[src/rtl/fifo_ctrl.sv]
// Pointer/flag controller for the FWFT register-file FIFO: turns wr/rd requests
// into storage write enable and addresses, and publishes occupancy and error flags.
module fifo_ctrl #(
    parameter int ADDR_WIDTH = 3,
    parameter int AF_LEVEL   = 6,
    parameter int AE_LEVEL   = 2
) (
    input  logic                  clk,
    input  logic                  rst_n,
    input  logic                  wr,
    input  logic                  rd,
    input  logic                  clr_err,
    output logic                  w_en,
    output logic [ADDR_WIDTH-1:0] w_addr,
    output logic [ADDR_WIDTH-1:0] r_addr,
    output logic                  full,
    output logic                  empty,
    output logic                  almost_full,
    output logic                  almost_empty,
    output logic [ADDR_WIDTH:0]   count,
    output logic                  overflow,
    output logic                  underflow
);

    localparam logic [ADDR_WIDTH:0] AF_L = (ADDR_WIDTH+1)'(AF_LEVEL);
    localparam logic [ADDR_WIDTH:0] AE_L = (ADDR_WIDTH+1)'(AE_LEVEL);

    // One extra wrap bit per pointer distinguishes full from empty.
    logic [ADDR_WIDTH:0] wr_ptr, rd_ptr;
    logic                wr_ok, rd_ok;

    assign empty        = (wr_ptr == rd_ptr);
    assign full         = (wr_ptr[ADDR_WIDTH] != rd_ptr[ADDR_WIDTH]) &&
                          (wr_ptr[ADDR_WIDTH-1:0] == rd_ptr[ADDR_WIDTH-1:0]);
    assign count        = wr_ptr - rd_ptr;
    assign almost_full  = (count >= AF_L);
    assign almost_empty = (count <= AE_L);

    assign wr_ok  = wr & ~full;
    assign rd_ok  = rd & ~empty;
    // Gated by reset so storage is never written while the controller is held in reset.
    assign w_en   = wr_ok & rst_n;
    assign w_addr = wr_ptr[ADDR_WIDTH-1:0];
    assign r_addr = rd_ptr[ADDR_WIDTH-1:0];

    always_ff @(posedge clk or negedge rst_n) begin
        if (!rst_n) begin
            wr_ptr    <= '0;
            rd_ptr    <= '0;
            overflow  <= 1'b0;
            underflow <= 1'b0;
        end else begin
            if (wr_ok) wr_ptr <= wr_ptr + 1'b1;
            if (rd_ok) rd_ptr <= rd_ptr + 1'b1;
            // A new error event on the same edge as clr_err keeps the flag set.
            overflow  <= (wr & full)  | (overflow  & ~clr_err);
            underflow <= (rd & empty) | (underflow & ~clr_err);
        end
    end

endmodule

[config.mk]
export PLATFORM = asap7
export DESIGN_NAME = fifo_ctrl
export DESIGN_NICKNAME = d
export VERILOG_FILES = /design/src/rtl/fifo_ctrl.sv
export SDC_FILE = /design/constraint.sdc
export NUM_CORES = 1
export LEC_CHECK = 0
export BUFFER_PORTS_ARGS = -buffer_cell BUFx3_ASAP7_75t_R
export CAP_MARGIN = 5
export CORE_UTILIZATION = 45
export CORNER = BC
export CTS_CLUSTER_DIAMETER = 10
export DETAILED_ROUTE_END_ITERATION = 10
export HOLD_SLACK_MARGIN = 2.0
export PLACE_DENSITY = 0.78
export SLEW_MARGIN = 10
export SYNTH_ARGS = -nofsm -noshare
export SYNTH_HDL_FRONTEND = slang
export SYNTH_SLANG_ARGS = --single-unit
[constraint.sdc]
# times in ps, capacitances in fF
create_clock -name clk -period 200 [get_ports clk]
set_clock_uncertainty 20 [all_clocks]
set_input_delay 20 -clock clk [delete_from_list [all_inputs] [get_ports clk]]
set_output_delay 20 -clock clk [all_outputs]
set_load 1 [all_outputs]
[asap7_excerpts/config.mk]
# Some lines of asap7/config.mk
# The design's config.mk overrides what is set with ?=.
export DONT_USE_CELLS          = *x1p*_ASAP7* *xp*_ASAP7*
export DONT_USE_CELLS          += SDF* ICG*
export IO_PLACER_H             ?= M4
export IO_PLACER_V             ?= M5
export MIN_ROUTING_LAYER       ?= M2
export MIN_CLK_ROUTING_LAYER   ?= M4
export MAX_ROUTING_LAYER       ?= M7
[asap7_excerpts/tech.lef]
# Some lines of asap7/lef/asap7_tech_1x_201209.lef
LAYER M2
  TYPE ROUTING ;
  DIRECTION HORIZONTAL ;
  WIDTH 0.018 ;
  PITCH 0.045 0.036 ;
END M2
LAYER M3
  TYPE ROUTING ;
  DIRECTION VERTICAL ;
  PITCH 0.036 ;
  WIDTH 0.018 ;
END M3
LAYER M4
  TYPE ROUTING ;
  DIRECTION HORIZONTAL ;
  PITCH 0.048 ;
  WIDTH 0.024 ;
END M4
LAYER M5
  TYPE ROUTING ;
  DIRECTION VERTICAL ;
  PITCH 0.048 ;
  WIDTH 0.024 ;
END M5
LAYER M6
  TYPE ROUTING ;
  DIRECTION HORIZONTAL ;
  PITCH 0.064 ;
  WIDTH 0.032 ;
END M6
LAYER M7
  TYPE ROUTING ;
  DIRECTION VERTICAL ;
  PITCH 0.064 ;
  WIDTH 0.032 ;
  TYPE ROUTING ;
  DIRECTION VERTICAL ;
END M7
# Some lines of asap7/lef/asap7sc7p5t_28_R_1x_220121a.lef
SITE asap7sc7p5t
  CLASS CORE ;
  SIZE 0.054 BY 0.270 ;
END asap7sc7p5t
[asap7_excerpts/setRC.tcl]
# Some lines of asap7/setRC.tcl
# Resistance in kohm and capacitance in fF, per um of wire. Final timing uses extracted values instead.
set_layer_rc -layer M2 -resistance 4.62311E-02 -capacitance 1.84542E-01
set_layer_rc -layer M3 -resistance 3.63251E-02 -capacitance 1.53955E-01
set_layer_rc -layer M4 -resistance 2.03083E-02 -capacitance 1.89434E-01
set_layer_rc -layer M5 -resistance 1.93005E-02 -capacitance 1.71593E-01
set_layer_rc -layer M6 -resistance 1.18619E-02 -capacitance 1.76146E-01
set_layer_rc -layer M7 -resistance 1.25311E-02 -capacitance 1.47030E-01
set_wire_rc -signal -resistance 3.23151E-02 -capacitance 1.73323E-01
set_wire_rc -clock -resistance 5.13971E-02 -capacitance 1.44549E-01
[asap7_excerpts/cells.lib]
/* An excerpt, not the whole library; the values are those that the flow read. It holds, for a
   selection of cell families, the type with the most total area after synthesis of run 1. Some
   cells of the worst setup path after synthesis of run 1 are included. Some of that path's arcs
   have their delay table, with only the index points near the path's slews and loads. Where several
   tables fit an arc's edges, the slowest sets its delay; tables that set no delay on this path are
   left out. Units and nominal conditions, the same in each file, are given once. Everything else is
   left out. */
/* asap7/lib/NLDM/asap7sc7p5t_INVBUF_RVT_FF_nldm_220122.lib.gz */
library (asap7sc7p5t_INVBUF_RVT_FF_nldm_211120) {
  delay_model : table_lookup;
  capacitive_load_unit (1,ff);
  leakage_power_unit : "1pW";
  time_unit : "1ps";
  voltage_unit : "1V";
  input_threshold_pct_fall : 50;
  input_threshold_pct_rise : 50;
  nom_temperature : 0;
  nom_voltage : 0.77;
  output_threshold_pct_fall : 50;
  output_threshold_pct_rise : 50;
  slew_lower_threshold_pct_fall : 10;
  slew_lower_threshold_pct_rise : 10;
  slew_upper_threshold_pct_fall : 90;
  slew_upper_threshold_pct_rise : 90;
  operating_conditions (PVT_0P77V_0C) {
    process : 1;
    temperature : 0;
    voltage : 0.77;
  }
  lu_table_template (delay_template_7x7_x1) {
    variable_1 : input_net_transition;
    variable_2 : total_output_net_capacitance;
  }
  cell (BUFx2_ASAP7_75t_R) {
    area : 0.0729;
    leakage_power () {
      value : 86.9786;
    }
    pin (Y) {
      direction : output;
      function : "A";
      max_capacitance : 92.16;
    }
    pin (A) {
      direction : input;
      capacitance : 0.577042;
    }
  }
  cell (INVx1_ASAP7_75t_R) {
    area : 0.04374;
    leakage_power () {
      value : 32.6162;
    }
    pin (Y) {
      direction : output;
      function : "!A";
      max_capacitance : 46.08;
    }
    pin (A) {
      direction : input;
      capacitance : 0.683716;
    }
  }
  cell (INVx4_ASAP7_75t_R) {
    area : 0.08748;
    pin (Y) {
      direction : output;
      function : "!A";
      max_capacitance : 184.32;
      timing () {
        related_pin : "A";
        timing_sense : negative_unate;
        timing_type : combinational;
        cell_rise (delay_template_7x7_x1) {
          index_1 ("10, 20");
          index_2 ("2.88, 5.76");
          values ( \
            "6.37304, 8.66203", \
            "8.36715, 11.3592" \
          );
        }
      }
    }
    pin (A) {
      direction : input;
      capacitance : 2.5933;
    }
  }
}
/* asap7/lib/NLDM/asap7sc7p5t_SIMPLE_RVT_FF_nldm_211120.lib.gz */
library (asap7sc7p5t_SIMPLE_RVT_FF_nldm_250407) {
  lu_table_template (delay_template_7x7) {
    variable_1 : input_net_transition;
    variable_2 : total_output_net_capacitance;
  }
  cell (OR4x2_ASAP7_75t_R) {
    area : 0.11664;
    pin (Y) {
      direction : output;
      function : "(A) + (B) + (C) + (D)";
      max_capacitance : 92.16;
      timing () {
        related_pin : "D";
        timing_sense : positive_unate;
        timing_type : combinational;
        cell_fall (delay_template_7x7) {
          index_1 ("5, 10");
          index_2 ("2.88, 5.76, 11.52");
          values ( \
            "34.883, 40.1276, 48.715", \
            "35.6892, 40.9294, 49.5161" \
          );
        }
      }
    }
    pin (A) {
      direction : input;
      capacitance : 0.656953;
    }
    pin (B) {
      direction : input;
      capacitance : 0.61397;
    }
    pin (C) {
      direction : input;
      capacitance : 0.611683;
    }
    pin (D) {
      direction : input;
      capacitance : 0.629715;
    }
  }
  cell (OR5x1_ASAP7_75t_R) {
    area : 0.11664;
    pin (Y) {
      direction : output;
      function : "(A) + (B) + (C) + (D) + (E)";
      max_capacitance : 46.08;
      timing () {
        related_pin : "E";
        timing_sense : positive_unate;
        timing_type : combinational;
        cell_rise (delay_template_7x7) {
          index_1 ("5, 10, 20");
          index_2 ("1.44, 2.88");
          values ( \
            "16.9231, 21.1219", \
            "18.5101, 22.705", \
            "21.5725, 25.7456" \
          );
        }
      }
    }
    pin (A) {
      direction : input;
      capacitance : 0.56734;
    }
    pin (B) {
      direction : input;
      capacitance : 0.522478;
    }
    pin (C) {
      direction : input;
      capacitance : 0.520474;
    }
    pin (D) {
      direction : input;
      capacitance : 0.52088;
    }
    pin (E) {
      direction : input;
      capacitance : 0.561649;
    }
  }
  cell (XNOR2x2_ASAP7_75t_R) {
    area : 0.16038;
    cell_leakage_power : 154.365;
    leakage_power () {
      value : 154.365;
    }
    pin (Y) {
      direction : output;
      function : "(A * B) + (!A * !B)";
      max_capacitance : 92.16;
    }
    pin (A) {
      direction : input;
      capacitance : 1.08224;
    }
    pin (B) {
      direction : input;
      capacitance : 1.01434;
    }
  }
  cell (XOR2x1_ASAP7_75t_R) {
    area : 0.17496;
    pin (Y) {
      direction : output;
      function : "(A * !B) + (!A * B)";
      max_capacitance : 46.08;
      timing () {
        related_pin : "B";
        timing_sense : positive_unate;
        timing_type : combinational;
        when : "!A";
        cell_rise (delay_template_7x7) {
          index_1 ("10, 20, 40");
          index_2 ("0.72, 1.44");
          values ( \
            "14.7802, 16.7074", \
            "16.7028, 18.7044", \
            "19.6192, 21.6052" \
          );
        }
      }
    }
    pin (A) {
      direction : input;
      capacitance : 1.70045;
    }
    pin (B) {
      direction : input;
      capacitance : 1.69692;
    }
  }
  cell (XOR2x2_ASAP7_75t_R) {
    area : 0.16038;
    pin (Y) {
      direction : output;
      function : "(A * !B) + (!A * B)";
      max_capacitance : 92.16;
      timing () {
        related_pin : "A";
        timing_sense : non_unate;
        timing_type : combinational;
        cell_fall (delay_template_7x7) {
          index_1 ("20, 40, 80");
          index_2 ("1.44, 2.88");
          values ( \
            "23.4707, 26.0325", \
            "28.8609, 31.5017", \
            "36.4853, 39.239" \
          );
        }
      }
    }
    pin (A) {
      direction : input;
      capacitance : 0.995826;
    }
    pin (B) {
      direction : input;
      capacitance : 1.08174;
    }
  }
}
/* asap7/lib/NLDM/asap7sc7p5t_SEQ_RVT_FF_nldm_220123.lib */
library (asap7sc7p5t_SEQ_RVT_FF_nldm_220123) {
  lu_table_template (delay_template_7x7) {
    variable_1 : input_net_transition;
    variable_2 : total_output_net_capacitance;
  }
  cell (DFFASRHQNx1_ASAP7_75t_R) {
    area : 0.37908;
    leakage_power () {
      value : 190.671;
    }
    pin (QN) {
      direction : output;
      function : "IQN";
      max_capacitance : 46.08;
      timing () {
        related_pin : "CLK";
        timing_sense : non_unate;
        timing_type : rising_edge;
        cell_rise (delay_template_7x7) {
          index_1 ("5, 10, 20");
          index_2 ("5.76, 11.52");
          values ( \
            "55.9834, 72.4464", \
            "57.5094, 74.0094", \
            "60.2201, 76.7139" \
          );
        }
      }
    }
    pin (CLK) {
      direction : input;
      capacitance : 0.503152;
    }
    pin (D) {
      direction : input;
      capacitance : 0.623429;
    }
    pin (RESETN) {
      direction : input;
      capacitance : 0.802909;
    }
    pin (SETN) {
      direction : input;
      capacitance : 1.16446;
    }
    ff (IQN,IQNN) {
      clear : "!SETN";
      clocked_on : "CLK";
      next_state : "!D";
      preset : "!RESETN";
    }
  }
}
# --- Cells and area after synthesis of run 1, for the excerpt's cell types ---
synth_cell_usage:
  columns: ["cell", "n", "total_area_um2"]
  rows:
  - ["DFFASRHQNx1", 10, 3.791]
  - ["XNOR2x2", 5, 0.802]
  - ["INVx1", 12, 0.525]
  - ["BUFx2", 6, 0.437]
  - ["XOR2x1", 2, 0.350]
  - ["XOR2x2", 2, 0.321]
  - ["OR4x2", 1, 0.117]
  - ["OR5x1", 1, 0.117]
  - ["INVx4", 1, 0.087]
  - ["types not in the excerpt (21)", 35, 4.316]
  - ["total", 75, 10.862]

# --- Worst setup path after synthesis of run 1, arc by arc ---
# No wires, ideal clock.
synth_path_start:
  kind: "register to register"
  launch_clk_at_ps: 0.0
synth_arcs:
  columns: ["cell", "arc", "edge_in_out", "input_transition_ps", "load_fF", "cell_delay_ps", "t_out_ps"]
  rows:
  - ["DFFASRHQNx1", "CLK -> QN", "rise -> rise", 0.0, 6.44, 56.4, 56.4]
  - ["XOR2x2", "A -> Y", "rise -> fall", 47.7, 1.26, 30.0, 86.4]
  - ["OR4x2", "D -> Y", "fall -> fall", 9.1, 3.84, 37.3, 123.7]
  - ["INVx4", "A -> Y", "fall -> rise", 18.4, 2.64, 7.8, 131.5]
  - ["OR5x1", "E -> Y", "rise -> rise", 9.0, 1.70, 19.0, 150.4]
  - ["XOR2x1", "B -> Y", "rise -> rise", 13.8, 0.62, 15.3, 165.7]
synth_path_end:
  t_arrival_ps: 165.7
  required_ps: 164.7
  path_slack_ps: -1.0

==> results of run 1 <==
stage by stage:
step | setup TNS [ps] | util [%]
2_1_floorplan | 0 | -
3_3_place_gp | -1.89 | 66.4
3_5_place_dp | -4.57 | 66.4
4_1_cts | -181 | 74.1
5_1_grt | -226 | 75.0
6_report | -165 | 75.0
routing by layer:
layer  up-vias  track usage, %  share of wire [%]
M1         340               -                  -
M2         482            12.1                 36
M3          45            13.5                 52
M4          11            2.49                8.3
M5           0            1.84                3.1
M6           0               0                  0
M7           -               0                  0
worst max-delay path, stage by stage (launching register included):
cell	delay, ps
DFFASRHQNx1	46
BUFx3	21
XOR2x2	21
OR4x2	36
INVx4	7
BUFx6f	12
BUFx6f	11
layout make-up:
class	count	area share [%]
timing repair buffer	54	29.2
multi-input combinational	41	33.4
tie	10	2.62
clock buffer	3	1.31
inverter	15	4.88
tap	34	5.93
sequential	10	22.7
how the worst min path moves through the flow:
stage          cells past startpoint  slack (ps)        end  startpoint
2_1_floorplan                      0         -17   overflow       rst_n
3_3_place_gp                       1           5  rd_ptr[0]       rst_n
3_5_place_dp                       1           5  rd_ptr[3]       rst_n
4_1_cts                            4           4  wr_ptr[3]          wr
5_1_grt                            4           6  wr_ptr[3]          wr
6_report                           4           5  rd_ptr[3]       rst_n
cell usage in the layout (no fill, tap or decap), types with 2 or more instances in the layout:
cell         netlist  layout
BUFx2              6      12
XNOR2x1            3       3
NOR2x1             3       3
AND4x1             2       2
NAND2x1            2       2
BUFx3              0      40
OR4x2              1       2
AND2x2             2       2
AO22x1             3       3
AND3x1             4       3
TIEHIx1            1      10
INVx1             12       7
XOR2x1             2       2
INVx2              1       6
XOR2x2             2       2
XNOR2x2            5       5
DFFASRHQNx1       10      10
BUFx6f             2       5
cell families (layout without fill, tap and decap cells):
group | Yosys count | after routing | synth area share (%)
buffers and inverters | 23 | 72 | 13.6
AO/OA/AOI/OAI | 11 | 11 | 16.1
adder cells (fa/ha/maj) | 1 | 1 | 1.88
flip-flops | 10 | 10 | 34.9
other | 1 | 10 | 0.403
XOR/XNOR | 12 | 12 | 18.4
AND/OR/NAND/NOR | 17 | 17 | 14.8
repair_timing:
| item | CTS | global route |
|---|---|---|
| pin swaps | 9 | 8 |
| endpoints found under the hold margin | 17 | 0 |
| gates resized for setup | 9 | 3 |
| endpoints found under the setup margin | 13 | 16 |
| hold buffers | 9 | 0 |
| setup buffers | 6 | 3 |
flip-flops by register name, indices dropped and copies added (netlist names):
| name | count |
|---|---|
| underflow | 1 |
| overflow | 1 |
| rd_ptr | 4 |
| wr_ptr | 4 |
==> results list, run 1 <==
- The flow ran to the end, but the final reports show violations.
- The checks that failed: setup timing.
- Die Y-Extent: 6.91 microns
- Of the post-synthesis cell area, the dominant cell type holds about a third.
- Most common cell in the netlist: INVx1
- Type of destination of the critical path: primary output
- At the pin with the least slew margin, the transition time is roughly 36 ps.
- 22 I/O pins were placed.
- FF+latch count, synth: 10
- From left edge to right edge, the die measures just under 7 microns.
* Worst max-slew margin expressed relative to the limit: between 80% and 90%
* Kind of path behind the tightest hold check: primary input to asynchronous set/reset pin
- Seq/Total Area, Yosys: approximately a third
- Wire length of the first global-routing pass: 387 microns
* Number of standard-cell rows in the floorplan: 17
* Reg area: around 3.8 sq um
- TritonCTS clock tree: built
- Worst slack, placed: -3.10 ps
* Maximum Capacitance Violations: 0
* Final Cycle Share: 112%
- The biggest area contributor in the post-synthesis netlist is DFFASRHQNx1.
* WP data arrival: approximately 180 ps
- RR Startpoint: wr_ptr[1]
- Via count of the first global-routing pass: between 800 and 900
- The congestion estimate from routability-driven global placement came to between 0.4 and 0.5.
- Max Freq: roughly 4400 MHz
- Max Transition Viols Final: 0
- Global-route congestion overflow total: 0
- For this run, the number of standard cells in the final layout without fillers is 167.
- Router iterations before antenna repair: 3
- Vias post-DR: roughly 900
- Async SR Flop Fraction: between 90% and 100%
* Placed cell count: 147
- Tracing the worst setup path back leads to its startpoint at wr_ptr[1].
- Slack of the critical path: -24.7 ps
* Final design area excluding fillers: 16.7 sq um
* Cells after synthesis: 75
* Number of port buffers: 21
- Final net count: ~140
- In this run the critical register-to-register path is captured at rd_ptr[1].
- The critical path ends at empty.
- Hold Violations, Final: 0
* Top cells by area, synth: DFFASRHQNx1 35%, XNOR2x2 7.4%, INVx1 4.8%
- Dividing the detail-routed wire length by the instance count gives 1.37 microns.
- After clock tree synthesis, the clock-pin slew on the worst setup and hold paths is roughly 14 ps.
* Maximum fanout along the worst path: 5
- The post-route netlist has approximately 62% of its cells at a drive strength greater than 1.
- Yosys warning total: 1
- Length of routed wiring on M2: roughly 82 microns
* Worst skew pair latency: 28 ps
- Standard cell area after detailed placement: between 10 and 15 sq um
- Number of cells traversed by the worst register-to-register path: 6
- The core region is about 22 sq um.
* Kind of critical path: flop to primary output
- Entering global routing, the biggest net connects 11 pins.
* Top flip-flop cell by instance count after synthesis: DFFASRHQNx1
- Mapped Area: 10.9 sq um
- Max Root-Sink Buffers: 2
- Number of distinct library cells after synthesis: 30
- H-tree level count: 1
- The setup check on the worst reg-to-reg path leaves a slack of -12 ps.
* Number of sinks driven by the clock tree: 10
* Fin Hold WS: about 4.7 ps
- At the worst endpoint, the required time is ~160 ps.
* Initial DRC Count: 14
- Cell at the root of the clock tree: BUFx2
- Kind of start point of the critical path: flop
- Inserted Diodes: 0
- Total length of routed M4 wires: approximately 19 microns
* Clock period minus worst slack: roughly 220 ps
- From synthesis to final layout, the design area changed by 54.0%.
- Starting Density: approximately half
* Drt drc: 0
* CTS buffer count: 3
* Most frequent cells after synthesis: 12 x INVx1, 10 x DFFASRHQNx1, 6 x BUFx2, 5 x XNOR2x2, 4 x AND3x1
- RSZ-0062 raised after global routing: yes
- The layout has 117 filler cells.
* Area taken by multi-input logic gates: 5.58 sq um
* Amount of wire on M3 after detailed routing: roughly 120 microns
- Across every metal layer, demand over resource in global routing totals 6.17%.
- After detailed routing, the number of vias per cell comes to ~5.3.
- Die Area: about 48 sq um
* Remaining number of nets flagged by the antenna check after routing: 0
- The average instance in the mapped netlist occupies 0.145 sq um.
- Detailed placement HPWL: 165 microns
* Total Routed Length: between 200 and 250 microns
- Final setup fails: 13
Power of run 1 is left out: the tool's default activity adds up to more than one toggle a clock period on the data nets, which glitch-free logic cannot reach.
==> run 2: changes to the inputs <==
--- a/config.mk
+++ b/config.mk
@@ -7,12 +7,14 @@
 export LEC_CHECK = 0
 export BUFFER_PORTS_ARGS = -buffer_cell BUFx3_ASAP7_75t_R
 export CAP_MARGIN = 5
+export CORE_ASPECT_RATIO = 1.25
 export CORE_UTILIZATION = 45
 export CORNER = BC
 export CTS_CLUSTER_DIAMETER = 10
 export DETAILED_ROUTE_END_ITERATION = 10
 export HOLD_SLACK_MARGIN = 2.0
-export PLACE_DENSITY = 0.78
+export PLACE_DENSITY = 0.79
+export SETUP_SLACK_MARGIN = 20.0
 export SLEW_MARGIN = 10
 export SYNTH_ARGS = -nofsm -noshare
 export SYNTH_HDL_FRONTEND = slang
==> run 2 against run 1 <==
  * The flow still finishes with violations (setup timing)
  * Via count decreased by 1.7%
  * Worst hold slack improved by 1.2 ps
  * Core utilization decreased by 1.6 points
  * Routed wire length increased by 1.8%
  * Sequential cell count unchanged
  * Highest routed layer unchanged
==> results list, run 2 (synthesis results as in run 1) <==
* Outcome: finished, violations left
- Number of vias per cell after detailed routing: 4.96 (-5.7%)
- The largest buffer count on any clock path was 2 (unchanged).
- Clock Pin Slew Worst Setup and Hold Paths: 14 ps (about the same)
- Die width: 6.39 microns (-7.5%)
* Fin Hold WS: 5.91 ps (+1.23 ps)
* Global-route congestion overflow total: 0 (unchanged)
- Total Routed Length: 232 microns (+1.8%)
- Final setup fails: 13 (unchanged)
- The checks that failed: setup timing.
* Average wire per cell in the routed design: 1.33 microns (-2.3%)
* Cell with the biggest individual delay on the critical path: DFFASRHQNx1
- The slew at the pin closest to its max-slew limit is 45.1 ps (+9.29 ps).
- Leading cell type in the layout, fill and taps excluded: BUFx3
* IO Pins: 22 (unchanged)
* Final net count: 142 (+0.71%)
- Clock period minus worst slack: 227 ps (+1.87 ps)
* Drt drc: 0 (unchanged)
* Via count of the first global-routing pass: 898 (+2.3%)
- Highest-count cells in the layout ignoring fill and taps: 39 x BUFx3, 12 x BUFx2, 10 x DFFASRHQNx1, 10 x TIEHIx1
* Maximum fanout along the worst path: 3 (-2)
* RR Startpoint: rd_ptr[0]
- Inserted Diodes: 0 (unchanged)
- The final critical-path setup slack came to -26.6 ps (-1.87 ps).
- Final total negative setup slack: -224 ps (-58.4 ps)
- Initial DRC Count: 13 (-1)
* Worst max-slew margin expressed relative to the limit: 85.9% (-2.9 points)
* Hold Violations, Final: 0 (unchanged)
- The cell count of the worst reg-to-reg path came to 8 (+2).
- Final design area excluding fillers: 17.1 sq um (+2.4%)
* Largest stage delay, worst path: 49 ps (+2 ps)
- Traced cell by cell, the critical path runs through BUFx6f, XNOR2x1, INVx3, OR4x2, INVx4, BUFx6f, BUFx6f.
* CP most frequent cell: BUFx6f
* Number of port buffers: 21 (unchanged)
- Area of the core: 23.3 sq um (+4.6%)
- Tot GR Track Use: 6.54% (+0.37 points)
* Type of destination of the critical path: primary output
* Number of standard-cell rows in the floorplan: 20 (+3)
- Detailed placement HPWL: 168 microns (+1.9%)
- Endpoint of the most critical setup path: empty
* Largest registers: rd_ptr: 4 flops, wr_ptr: 4 flops
- Final Cycle Share: 113% (+0.94 points)
* Maximum number of pins on one net before global-route repair: 11 (unchanged)
- Worst skew pair latency: 29 ps (about the same)
* RSZ-0062 raised after global routing: yes
- The slack of the worst reg-to-reg path is -20 ps (-7 ps).
* Kind of path behind the tightest hold check: primary input to asynchronous set/reset pin
- Kind of cell adding the most delay to the critical path: buffers and inverters
- WP data arrival: 187 ps (+2 ps)
- The iteration count of the initial detailed-routing pass was 4 (+1).
- The cell sitting at the root of the clock tree is a BUFx2.
- Kind of start point of the critical path: flop
- Die Y-Extent: 7.49 microns (+8.4%)
- Kind of critical path: flop to primary output
- The initial core utilization came to 46.6% (-2.1 points).
- TritonCTS built the clock tree.
* Remaining number of nets flagged by the antenna check after routing: 0 (unchanged)
- The routability congestion estimate came to 0.494 (-0.10%).
- The most critical setup path has its startpoint at rd_ptr[0].
- Endpoint of the worst register-to-register path: wr_ptr[2]
- Max Freq: 4410 MHz (-0.83%)
* Standard cell area after detailed placement: 14.9 sq um (+0.79%)
- The number of buffers inserted during clock tree synthesis was 3 (unchanged).
* Worst slack, placed: -0.733 ps (+2.36 ps)
- Max Transition Viols Final: 0 (unchanged)
- The number of vias after detailed routing was 863 (-1.7%).
- The combined buffer and inverter count along the critical path is 5 (+1).
* H-tree level count: 1 (unchanged)
- The logic depth of the worst path, buffers included came to 7 (+1).
- The share of final-layout standard cells stronger than drive strength 1 is 63.4% (+1.0 points).
- The required time of the critical path was 160 ps (about the same).
- The total die area was 47.9 sq um (+0.25%).
- Maximum Capacitance Violations: 0 (unchanged)
- Area growth syn-to-layout: 57.6%
- Wire length of the first global-routing pass: 401 microns (+3.6%)
- The TritonCTS sink count was 10 (unchanged).
run 2: how the worst min path moves through the flow:
stage / from / to / depth (start not counted)
after floorplan: rst_n / overflow / 0
after global placement: rst_n / wr_ptr[3] / 1
after detailed placement: rst_n / wr_ptr[3] / 1
after CTS: rst_n / wr_ptr[3] / 4
after global routing: wr / wr_ptr[1] / 4
final: rst_n / wr_ptr[3] / 4
run 2: timing repair:
item | in CTS | in global routing
hold endpoints to repair | 17 | 0
setup buffers | 7 | 3
pin swaps | 9 | 7
hold buffers | 9 | 0
resized for setup | 7 | 0
setup endpoints to repair | 20 | 19
run 2: cell type report:
type	count	area (sq um)
Timing Repair Buffer	55	5.09
Sequential cell	10	3.79
Fill cell	124	6.21
Clock buffer	3	0.219
Inverter	15	0.816
Multi-Input combinational cell	41	5.60
Tap cell	40	1.17
Tie cell	10	0.437
run 2: through the flow:
stage,util (%),instances
2_1_floorplan,-,84
3_3_place_gp,64.0,152
3_5_place_dp,64.0,152
4_1_cts,72.3,171
5_1_grt,73.4,174
6_report,73.4,174
run 2: worst min-delay path: stages:
cell	delay [ps]
BUFx2	10
BUFx2	12
BUFx3	12
BUFx2	23
run 2: layer usage:
layer / wire, microns / GRT usage, % / up-vias / share of wire, %
M3: 126 / 14.4 / 41 / 54
M4: 19 / 2.44 / 12 / 8.2
M5: 7 / 2.71 / 0 / 3.0
M2: 78 / 12.2 / 470 / 34
M1: - / - / 340 / -
M6: 0 / 0 / 0 / 0
M7: 0 / 0 / - / 0
Power of run 2 is left out for the same reason.
==> run 3: changes to the inputs <==
--- a/config.mk
+++ b/config.mk
@@ -8,12 +8,12 @@
 export BUFFER_PORTS_ARGS = -buffer_cell BUFx3_ASAP7_75t_R
 export CAP_MARGIN = 5
 export CORE_ASPECT_RATIO = 1.25
-export CORE_UTILIZATION = 45
+export CORE_UTILIZATION = 40
 export CORNER = BC
 export CTS_CLUSTER_DIAMETER = 10
 export DETAILED_ROUTE_END_ITERATION = 10
 export HOLD_SLACK_MARGIN = 2.0
-export PLACE_DENSITY = 0.79
+export PLACE_DENSITY = 0.73
 export SETUP_SLACK_MARGIN = 20.0
 export SLEW_MARGIN = 10
 export SYNTH_ARGS = -nofsm -noshare
==> run 3 against run 2 <==
  * The flow still finishes with violations (setup timing)
  * Global-route usage is 0.95 points lower
  * Critical path depth shrank 3
  * Fmax shrank 1.7%
  * Cell area fell by 1.6%
  * Via count down 3.1%
  * Routed wire length decreased by 8.6%
  * Sequential cell count stayed put
  * Non-clock buffer count down 4
  * Final cell count is 1.1% lower
  * Count of clock-buffer cells in the layout stayed put
  * Register-to-register slack improved by 10 ps
  * Core utilization down 8.7 points
==> results list, run 3 (synthesis results as in run 1) <==
- The wire length on M2 is 67 microns (-14%).
* Final total negative setup slack: -191 ps (+32.7 ps)
* Wire length of the first global-routing pass: 359 microns (-10%)
* Max Root-Sink Buffers: 2 (unchanged)
- Total length of routed M4 wires: 20 microns (+5.3%)
- Kind of critical path: flop to primary output
* CP required: 160 ps (about the same)
- The iteration count of the initial detailed-routing pass is 2 (-2).
* Post-Route Utilization: 64.7% (-8.7 points)
* Global-route congestion overflow total: 0 (unchanged)
- Via count of the first global-routing pass: 869 (-3.2%)
- Number of port buffers: 21 (unchanged)
* Cell at the root of the clock tree: BUFx2
- The count of H-tree levels built during CTS came to 1 (unchanged).
- The worst-case setup slack after placement is -2.42 ps (-1.69 ps).
- The number of violations reported at the end of detailed-routing iteration 0 came to 12 (-1).
* Die Area: 52.1 sq um (+8.8%)
- STA classifies the critical path startpoint as a flop.
* Kind of path behind the tightest hold check: primary input to asynchronous set/reset pin
* Final Cycle Share: 115% (+1.9 points)
- The library cell used most frequently in the layout, excluding fill and tap cells, is BUFx3.
* Highest-count cells in the layout ignoring fill and taps: 35 x BUFx3, 12 x BUFx2, 10 x DFFASRHQNx1, 10 x TIEHIx1, 8 x INVx1
* Weighted congestion reported at the end of routability-driven placement: 0.509 (+3.1%)
* Number of vias per cell after detailed routing: 4.86 (-2.0%)
- Max Freq: 4340 MHz (-1.7%)
* Amount of wire on M3 after detailed routing: 113 microns (-10%)
- The maximum number of pins on one net before global-route repair is 11 (unchanged).
* Inserted Diodes: 0 (unchanged)
* IO Pins: 22 (unchanged)
- From synthesis to final layout, the design area changed by 55.0%.
* Total Routed Length: 212 microns (-8.6%)
- The standard-cell row count is 21 (+5.0%).
- Hold Violations, Final: 0 (unchanged)
* Worst max-slew margin expressed relative to the limit: 85.6% (-0.27 points)
* Average wire per cell in the routed design: 1.23 microns (-7.6%)
* Tot GR Track Use: 5.59% (-0.95 points)
* Die Y-Extent: 7.83 microns (+4.4%)
- The max capacitance violation total came to 0 (unchanged).
* Vias post-DR: 836 (-3.1%)
* Outcome: finished, violations left
- The number of setup violations in the final report was 15 (+2).
- Clock Pin Slew Worst Setup and Hold Paths: 13 ps (about the same)
- The number of buffers inserted during clock tree synthesis was 3 (unchanged).
* Reg2reg setup slack: -9 ps (+10 ps)
* Largest registers: rd_ptr: 4 flops, wr_ptr: 4 flops
* Worst skew pair latency: 29 ps (about the same)
- Area of the core: 26.0 sq um (+12%)
- Final design area excluding fillers: 16.8 sq um (-1.6%)
* Least-Margin Pin Slew: 45.9 ps (+0.866 ps)
- The arrival time at the worst endpoint was 191 ps (+4 ps).
- Drt drc: 0 (unchanged)
* Number of sinks driven by the clock tree: 10 (unchanged)
* Detailed placement HPWL: 169 microns (+0.83%)
- RSZ-0062 raised after global routing: yes
* Failing checks: setup timing
* Slack of the critical path: -30.5 ps (-3.90 ps)
- The worst setup path is captured at a primary output.
- Endpoint of the worst register-to-register path: rd_ptr[1]
- Die width: 6.66 microns (+4.2%)
* Maximum fanout along the worst path: 6 (+3)
- The final count of pins violating max slew is 0 (unchanged).
* TritonCTS clock tree: built
- The post-place instance area came to 15.0 sq um (+0.20%).
* Final net count: 138 (-2.8%)
- RR Startpoint: rd_ptr[1]
- The initial core utilization was 41.7% (-4.8 points).
- Clock period minus worst slack: 231 ps (+3.90 ps)
- The cell count of the worst reg-to-reg path came to 5 (-3).
- The post-route antenna net violation count came to 0 (unchanged).
- Ratio of cells with drive above 1 in the final layout: 63.1% (-0.36 points)
-- run 3: worst max path at each step --
stage,end,cells past startpoint,start,slack [ps]
4_1_cts,almost_full,4,rd_ptr[1],-31
5_1_grt,almost_full,5,rd_ptr[1],-36
2_1_floorplan,rd_ptr[3],5,rd_ptr[1],2
6_report,almost_full,4,rd_ptr[1],-31
3_5_place_dp,almost_full,7,rd_ptr[0],-2
3_3_place_gp,almost_full,7,rd_ptr[0],-0.3
-- run 3: area by class of cell --
| type | count | area (sq um) |
|---|---|---|
| Inverter | 15 | 0.802 |
| Fill cell | 131 | 9.19 |
| Timing Repair Buffer | 51 | 4.74 |
| Clock buffer | 3 | 0.219 |
| Multi-Input combinational cell | 41 | 5.63 |
| Tap cell | 42 | 1.22 |
| Tie cell | 10 | 0.437 |
| Sequential cell | 10 | 3.79 |
-- run 3: through the flow --
step / cells / hold WS, ps
2_1_floorplan: 84 / -16.9
3_3_place_gp: 153 / 4.25
3_5_place_dp: 153 / 4.20
4_1_cts: 170 / 4.09
5_1_grt: 172 / 4.31
6_report: 172 / 4.27
-- run 3: worst max-delay path, stage by stage, from the launching register on --
cell	delay (ps)
DFFASRHQNx1	59
OA211x2	37
OR4x1	32
AO22x1	21
BUFx3	13
-- run 3: layer usage --
metal	global-route usage (%)	vias to the layer above	part of all wire [%]
M7	0	-	0
M6	0	0	0
M5	3.07	0	4.7
M4	1.82	16	9.4
M3	12.1	43	53
M2	10.3	442	32
M1	-	335	-
-- run 3: what timing repair did --
item                                   4_1_cts  5_1_grt
setup buffers                                5        2
endpoints found under the hold margin       17        0
hold buffers                                 9        0
setup endpoints to repair                   19       20
gates resized for setup                      7        2
pin swaps                                    7        5
cloned                                       0        0
Power of run 3 is left out for the same reason.
